### src/rtl/cpu_clk_pkg.sv
// Shared encodings for the CPU clock-enable sequencer.
package cpu_clk_pkg;

  // FSM state; the numeric values are visible on the state output.
  typedef enum logic [1:0] {
    ST_IDLE  = 2'b00,
    ST_RUN   = 2'b01,
    ST_STEP  = 2'b10,
    ST_BURST = 2'b11
  } state_t;

  // mode_sel values; a non-NONE mode maps one-to-one onto its state.
  localparam logic [1:0] MODE_NONE  = 2'b00;
  localparam logic [1:0] MODE_RUN   = 2'b01;
  localparam logic [1:0] MODE_STEP  = 2'b10;
  localparam logic [1:0] MODE_BURST = 2'b11;

endpackage

### src/rtl/btn_debounce.sv
// Push-button conditioner: 2-FF synchroniser, stability counter and
// rising-edge detector. The accepted level only flips after the
// synchronised input has differed from it for DEBOUNCE_CYCLES cycles.
module btn_debounce #(
  parameter int DEBOUNCE_CYCLES = 1000000
) (
  input  logic clk,
  input  logic reset,
  input  logic raw,
  output logic level,
  output logic rise_pulse
);

  localparam int DB_W = (DEBOUNCE_CYCLES > 1) ? $clog2(DEBOUNCE_CYCLES) : 1;
  localparam logic [DB_W-1:0] DB_LAST = DB_W'(DEBOUNCE_CYCLES - 1);
  localparam logic [DB_W-1:0] DB_ONE  = DB_W'(1);

  logic            sync_a;
  logic            sync_b;
  logic [DB_W-1:0] stable_cnt;

  // Bring the asynchronous button into the clk domain.
  always_ff @(posedge clk or posedge reset) begin
    if (reset) begin
      sync_a <= 1'b0;
      sync_b <= 1'b0;
    end else begin
      sync_a <= raw;
      sync_b <= sync_a;
    end
  end

  // Count consecutive cycles of disagreement; accept the new level when the run is long enough.
  always_ff @(posedge clk or posedge reset) begin
    if (reset) begin
      stable_cnt <= '0;
      level      <= 1'b0;
      rise_pulse <= 1'b0;
    end else begin
      rise_pulse <= 1'b0;
      if (sync_b == level) begin
        stable_cnt <= '0;
      end else if (stable_cnt == DB_LAST) begin
        stable_cnt <= '0;
        level      <= sync_b;
        rise_pulse <= sync_b;
      end else begin
        stable_cnt <= stable_cnt + DB_ONE;
      end
    end
  end

endmodule

### src/rtl/cpu_clk_ctrl.sv
// CPU clock-enable sequencer: HALT / RUN / STEP / BURST modes producing
// single-cycle cpu_ce pulses on the system clock.
module cpu_clk_ctrl
  import cpu_clk_pkg::*;
#(
  parameter int CNT_W           = 28,
  parameter int BURST_W         = 8,
  parameter int DEBOUNCE_CYCLES = 1000000,
  parameter int CE_CNT_W        = 16
) (
  input  logic                clk,
  input  logic                reset,
  input  logic [1:0]          mode_sel,
  input  logic                start,
  input  logic                stop,
  input  logic [CNT_W-1:0]    div_value,
  input  logic [BURST_W-1:0]  burst_len,
  input  logic                step_btn,
  input  logic                cpu_halt,
  output logic                cpu_ce,
  output logic [1:0]          state,
  output logic                burst_done,
  output logic [CE_CNT_W-1:0] ce_count
);

  localparam logic [CNT_W-1:0]    ONE    = CNT_W'(1);
  localparam logic [BURST_W-1:0]  B_ONE  = BURST_W'(1);

  state_t              cur_state, state_next;
  logic [CNT_W-1:0]    div_cnt, cnt_next;
  logic [CNT_W-1:0]    period, period_next;
  logic [BURST_W-1:0]  remaining, remaining_next;
  logic                ce_next, done_next;
  logic [CNT_W-1:0]    start_period;
  logic                pulse_due;
  logic                step_level, step_rise;

  btn_debounce #(.DEBOUNCE_CYCLES(DEBOUNCE_CYCLES)) u_step_db (
    .clk        (clk),
    .reset      (reset),
    .raw        (step_btn),
    .level      (step_level),
    .rise_pulse (step_rise)
  );

  // A period of 0 or 1 both mean "every cycle".
  assign start_period = (div_value <= ONE) ? ONE : div_value;
  assign pulse_due    = (div_cnt == period - ONE);
  assign state        = cur_state;

  // State, divider and registered outputs.
  always_ff @(posedge clk or posedge reset) begin
    if (reset) begin
      cur_state  <= ST_IDLE;
      div_cnt    <= '0;
      period     <= '0;
      remaining  <= '0;
      cpu_ce     <= 1'b0;
      burst_done <= 1'b0;
      ce_count   <= '0;
    end else begin
      cur_state  <= state_next;
      div_cnt    <= cnt_next;
      period     <= period_next;
      remaining  <= remaining_next;
      cpu_ce     <= ce_next;
      burst_done <= done_next;
      ce_count   <= ce_count + CE_CNT_W'(ce_next);
    end
  end

  // Next-state, divider and pulse decisions; stop/halt override everything.
  always_comb begin
    state_next     = cur_state;
    cnt_next       = div_cnt;
    period_next    = period;
    remaining_next = remaining;
    ce_next        = 1'b0;
    done_next      = 1'b0;
    if (stop || cpu_halt) begin
      state_next = ST_IDLE;
      cnt_next   = '0;
    end else begin
      case (cur_state)
        ST_IDLE: begin
          if (start && mode_sel != MODE_NONE) begin
            period_next    = start_period;
            remaining_next = burst_len;
            cnt_next       = '0;
            if (mode_sel == MODE_BURST && burst_len == '0) begin
              // Empty burst completes immediately without leaving IDLE.
              done_next = 1'b1;
            end else begin
              state_next = state_t'(mode_sel);
              // The start cycle is divider count 0, so the first pulse
              // lands exactly one period after start.
              if (mode_sel != MODE_STEP) begin
                if (start_period == ONE) begin
                  ce_next = 1'b1;
                  if (mode_sel == MODE_BURST) remaining_next = burst_len - B_ONE;
                end else begin
                  cnt_next = ONE;
                end
              end
            end
          end
        end
        ST_RUN: begin
          if (pulse_due) begin
            ce_next  = 1'b1;
            cnt_next = '0;
          end else begin
            cnt_next = div_cnt + ONE;
          end
        end
        ST_BURST: begin
          if (remaining == '0) begin
            done_next  = 1'b1;
            state_next = ST_IDLE;
            cnt_next   = '0;
          end else if (pulse_due) begin
            ce_next        = 1'b1;
            cnt_next       = '0;
            remaining_next = remaining - B_ONE;
          end else begin
            cnt_next = div_cnt + ONE;
          end
        end
        ST_STEP: begin
          // A rise is only honoured while the accepted level is high.
          ce_next = step_rise & step_level;
        end
        default: state_next = ST_IDLE;
      endcase
    end
  end

endmodule

### config.mk
export PLATFORM = asap7
export DESIGN_NAME = cpu_clk_ctrl
export DESIGN_NICKNAME = d
export VERILOG_FILES = /design/src/rtl/cpu_clk_pkg.sv /design/src/rtl/btn_debounce.sv /design/src/rtl/cpu_clk_ctrl.sv
export SDC_FILE = /design/constraint.sdc
export NUM_CORES = 1
export LEC_CHECK = 0
export BUFFER_PORTS_ARGS = -buffer_cell BUFx2_ASAP7_75t_R
export CORE_ASPECT_RATIO = 1.5
export CORE_MARGIN = 1
export CORE_UTILIZATION = 61
export CORNER = WC
export DETAILED_ROUTE_END_ITERATION = 10
export PLACE_DENSITY = 0.83
export SYNTH_ARGS = -nofsm -noshare
export SYNTH_HDL_FRONTEND = slang
export SYNTH_SLANG_ARGS = --single-unit
### constraint.sdc
# times in ps, capacitances in fF
create_clock -name clk -period 875 [get_ports clk]
set_clock_uncertainty 10 [all_clocks]
set_input_delay 175 -clock clk [delete_from_list [all_inputs] [get_ports clk]]
set_output_delay 175 -clock clk [all_outputs]
set_load 3 [all_outputs]
## Yosys cells after proc, flatten, opt, wreduce, memory -nomap -nowiden

Cells that the tools add are included.

- Mux-type cells: 39
- Reductions and logical operators: 15
- Add/subtract/negate cells: 6
- Magnitude comparators: 1
- Bitwise gates (word level): 3
- Equal/unequal tests: 15

Operators by type and width:

| cell | number |
|---|---|
| two-way mux 28 bit | 5 |
| one-hot mux 28 bit (3 select lines) | 1 |
| two-way mux 8 bit | 7 |
| two-way mux 20 bit | 2 |
| adder 28 x 1 -> 28 bit, second input constant | 1 |
| equality test 28 x 1 -> 1 bit, second input constant | 1 |
| equality test 28 bit | 1 |
| less-or-equal comparator 28 x 1 -> 1 bit, second input constant | 1 |
| subtractor 28 x 1 -> 28 bit, second input constant | 1 |
| adder 20 x 1 -> 20 bit, second input constant | 1 |
| equality test 20 bit, second input constant | 1 |
| adder 16 x 1 -> 16 bit | 1 |
| logical NOT 8 bit | 2 |
| two-way mux 1 bit | 16 |
| one-hot mux 8 bit (2 select lines) | 1 |
| subtractor 8 x 1 -> 8 bit, second input constant | 2 |
| inequality test 3 bit, second input constant | 3 |
| two-way mux 2 bit | 4 |
| inequality test 2 bit, second input constant | 4 |
| equality test 2 bit, second input constant | 3 |
| AND reduction 5 bit | 1 |
| one-hot mux 1 bit (4 select lines) | 1 |
| one-hot mux 2 bit (2 select lines) | 1 |
| AND reduction 2 bit | 2 |
| 13 further kinds | 16 |

- Input port bits: 44
- Word-level logic and storage cells: 91
- Register bits after elaboration: 108

## Depth between registers and ports, before layout

- Word-level depth: 10
- Mapped depth: 12
- Mapped depth without buffers: 9

## Modules after synthesis

Synthesis repeated with hierarchy kept, for this count alone.

- Cells, all modules: 722
- Area, all modules: 104.145 sq um

Modules (own cells, without submodules):

| module | cells each | times used | sequential area each (sq um) | area each (sq um) |
|---|---|---|---|---|
| cpu_clk_ctrl | 596 | 1 | 31.843 | 84.622 |
| btn_debounce | 126 | 1 | 9.098 | 19.523 |

## Worst setup path after synthesis

No wires, ideal clock.

- Path kind: reg2reg
- Start: reg period[1]
- End: reg ce_count[4]
- Setup slack: 124.4 ps
- Path buffers: 2
- Cell stages (with the launch flop): 12
- Arrival: 706.4 ps
- Library setup time: 34.2 ps
- Cells stage by stage: DFFASRHQNx1 AND5x2 AND4x1 BUFx6f AND4x1 XNOR2x2 OR5x1 OR4x1 OAI21x1 BUFx6f AND3x1 XNOR2x2

- Longest elaborated chain between the ends: 7

Ends and longest elaborated chain:

| item | line | RTL |
|---|---|---|
| start: declaration | cpu_clk_ctrl.sv:31 | `logic [CNT_W-1:0] period, period_next;` |
| start signal: assignment | cpu_clk_ctrl.sv:64 | `period <= period_next;` |
| subtractor 28 x 1 -> 28 bit * | cpu_clk_ctrl.sv:48 | `assign pulse_due = (div_cnt == period - ONE);` |
| equality test 28 bit * | cpu_clk_ctrl.sv:48 |  |
| two-way mux 1 bit * | cpu_clk_ctrl.sv:109, cpu_clk_ctrl.sv:121 |  |
| two-way mux 1 bit | cpu_clk_ctrl.sv:117 | `if (remaining == '0) begin` |
| one-hot mux 1 bit (4 select lines) * | cpu_clk_ctrl.sv:84 | `case (cur_state)` |
| two-way mux 1 bit * | cpu_clk_ctrl.sv:80 | `if (stop \|\| cpu_halt) begin` |
| named net ce_next | cpu_clk_ctrl.sv:33 | `logic ce_next, done_next;` |
| adder 16 x 1 -> 16 bit * | cpu_clk_ctrl.sv:68 | `ce_count <= ce_count + CE_CNT_W'(ce_next);` |
| end signal: assignment | cpu_clk_ctrl.sv:68 |  |
| end: declaration | cpu_clk_ctrl.sv:23 | `output logic [CE_CNT_W-1:0] ce_count` |

Mark *: on every way through the listed nets, which the timed path passes. The rest lies on a longest branch.
A chain may end at the register's enable or synchronous reset.

## Worst setup path in the final report

- Start: reg period[8]
- End: reg ce_count[15]

- Longest elaborated chain between the ends: 7

Ends and longest elaborated chain:

| item | line |
|---|---|
| subtractor 28 x 1 -> 28 bit * | cpu_clk_ctrl.sv:48 |
| equality test 28 bit * | cpu_clk_ctrl.sv:48 |
| two-way mux 1 bit * | cpu_clk_ctrl.sv:109, cpu_clk_ctrl.sv:121 |
| two-way mux 1 bit | cpu_clk_ctrl.sv:117 |
| one-hot mux 1 bit (4 select lines) * | cpu_clk_ctrl.sv:84 |
| two-way mux 1 bit * | cpu_clk_ctrl.sv:80 |
| adder 16 x 1 -> 16 bit * | cpu_clk_ctrl.sv:68 |

Mark *: on every way between the ends. The rest lies on a longest branch, timed or not.

==> impl_metrics.csv <==
group,metric,value,unit
cells_and_area,final_util,70.62,%
critical_path,worst-path-max-fanout,17,
sta,setup_slack,50.14,ps
global_routing,grt_max_degree,69,
critical_path,worstPathRequired,942,ps
sta,period_minus_slack,824.9,ps
route,route.detailed.drc,0,
floorplanning,die_area,218.3,µm²
global_routing,track_usage,11.06,%
place,place_congestion,0.5926,
global_routing,overflow,0,
clock_tree,hold_buffers,0,
cells_and_area,drive_gt1_share,28.56,%
hold_path,worstHoldPathType,"reg -> reg",
clock_tree,clock-sinks,108,
critical_path,crit_arrival,892,ps
clock_tree,cts_tree,"done",
cells_and_area,antenna_cells,0,
floorplanning,start_util,62.05,%
synthesis,synthCells,714,
route,routedWlPerCell,1.946,µm
clock_tree,cts_buffers,9,
place,dp_slack,61.62,ps
route,viasPerCell,7.255,
power,power.leakage,1094,nW
clock_tree,htreeDepth,3,
route,wl_m3,1104,µm
synthesis,synth_cell_type_count,32,
power,pwr_density_cell,1993,nW/µm²
place,dp_hpwl,1514,µm
clock_tree,cts.path.max_buffers,2,
route,drt-m2-wl,612,µm
sta,drv_slew,0,
clock_tree,clkTransAtPathRegs,48,ps
critical_path,worstSetupEndpointType,"register",
route,drt_first_pass_iters,4,
floorplanning,rows,57,
clock_tree,clkLatencyLatePin,103,ps
sta,rsz0062_at_grt,"false",
route,dr_wl_m4,142,µm
cells_and_area,layout_common_cells,"108 x DFFASRHQNx1, 108 x TIEHIx1, 85 x INVx1, 75 x BUFx2, 60 x AND3x1",
global_routing,grt_pass1_vias,6774,
critical_path,slowest_delay,124,ps
synthesis,ys_seq_elements,108,
power,peakVddDrop,1043,µV
sta,timing.slew.headroom,26.59,%
sta,setup_violations,0,
floorplanning,core,159.6,µm²
critical_path,path_class,"reg -> reg",
sta,post-route-period-util,94.27,%
cells_and_area,stdcell_area,112.7,µm²
sta,tns,0,ps
route,final_antenna_net_count,0,
sta,final_hold_viol_count,0,
critical_path,critPathSlowestCell,"DFFASRHQNx1",
floorplanning,die_w,12.40,µm
synthesis,netlist_area,99.01,µm²
cells_and_area,area_growth,13.81,%
floorplanning,io_pins,64,
place,placed_area,110.5,µm²
cells_and_area,nets,925,
run_status,status,"finished, final reports clean",
clock_tree,cts_resized,0,
critical_path,cpMostUsedCell,"AND4x1",
synthesis,yosysWarnings,1,
synthesis,syn_area_per_cell,0.1387,µm²
clock_tree,cts-root-buf,"BUFx4",
place,numPortBuffers,63,
sta,worst_pin_slew,234.9,ps
route,vias,7255,
global_routing,grt_pass1_wl,3137,µm
synthesis,ys_seq_area_share,41.35,%
critical_path,path_cells,"AND4x1 > AND4x1 > BUFx2 > AND3x1 > XNOR2x2 > OR4x1 > OR4x1 > OAI21x1 > AND4x1 > XNOR2x2",
clock_tree,postCtsSetupRepairBufs,0,
route,dr.first_iter.drc_count,207,
job,max_cap_viol_count,0,
critical_path,cp-start-kind,"register",
route,drt_wl_total,1946,µm
floorplanning,dieHeight,17.60,µm
sta,fmax,1.212,GHz
synth_stat cells:
cell	n	area share, %
DFFASRHQNx1	108	41
INVx1	86	3.8
AND3x1	60	5.3
AO21x1	59	5.2
NAND2x1	54	4.8
OA21x2	46	4.7
XNOR2x2	45	7.3
AND4x1	27	2.8
OR2x2	25	2.2
OR3x1	25	2.2
BUFx2	23	1.7
AND2x2	21	1.9
OR4x1	21	2.2
NOR2x1	18	1.6
XOR2x2	13	2.1
OR5x1	12	1.4
AND5x1	10	1.2
AOI21x1	10	1.2
OAI21x1	9	1.1
AO221x1	7	1.0
AO32x1	6	0.71
OA211x2	6	0.71
NAND3x1	5	0.81
BUFx6f	4	0.59
AO22x1	3	0.40
AOI22x1	3	0.44
AO31x2	2	0.47
AOI211x1	2	0.35
AND5x2	1	0.29
BUFx3	1	0.088
NOR3x1	1	0.16
TIEHIx1	1	0.044
where the power goes:
group          switching (mW)  leakage, nW  internal, mW
sequential             0.0122          247        0.0935
combinational          0.0257          819        0.0309
clock                  0.0416         27.0        0.0196
critical path, delay by kind of cell, from the launching register on:
kind / cells / cell delay, ps
xor+xnor: 2 / 94
buf+inv: 1 / 58
flops: 1 / 124
simple gates: 6 / 416
compound gates: 1 / 94
flip-flops by register name (all words and copies together) (netlist names), 2 cells and up:
register	count
state	2
div_cnt	28
ce_count	16
u_step_db.stable_cnt	20
remaining	8
period	28
final timing paths:
check	cells after the start	to	start	slack (ps)
worst max-delay path	10	ce_count[15]	period[8]	50
worst min-delay path	1	u_step_db.sync_b	u_step_db.sync_a	57
worst max register to register	10	ce_count[15]	period[8]	50
worst min register to register	1	u_step_db.sync_b	u_step_db.sync_a	57
max in group asynchronous	3	div_cnt[26]	reset	569
min in group asynchronous	2	ce_count[3]	reset	82
metal layers:
| layer | up-vias | track usage (%) | share of wire, % |
|---|---|---|---|
| M1 | 2707 | - | - |
| M5 | 0 | 4.135 | 4.4 |
| M2 | 4048 | 22.29 | 31 |
| M4 | 75 | 1.911 | 7.3 |
| M6 | 0 | 0 | 0 |
| M7 | - | 0 | 0 |
| M3 | 425 | 25.23 | 57 |
per-stage QoR:
step	instances	power, mW	hold WS [ps]
2_1_floorplan	821	0.1560	57.23
3_3_place_gp	984	0.1643	58.39
3_5_place_dp	984	0.1654	58.46
4_1_cts	1000	0.2240	55.53
5_1_grt	1000	0.2309	49.81
6_report	1000	0.2245	56.75
kinds of logic after synthesis:
logic type,after synthesis,synth area share [%]
compound gates,153,16.30
flops,108,41.35
simple gates,280,26.74
other cells,1,0.04418
xor+xnor,58,9.395
buf+inv,114,6.170
area by class of cell:
type	count	area (µm²)
multi-input combinational	491	51.92
inverter	86	3.805
tie	108	4.724
timing repair buffer	77	5.745
clock buffer	10	0.9914
tap	114	3.324
sequential	108	40.94
clock inverter	6	1.239
fill	822	46.87
Note: power is estimated with default switching activity, not from simulation.
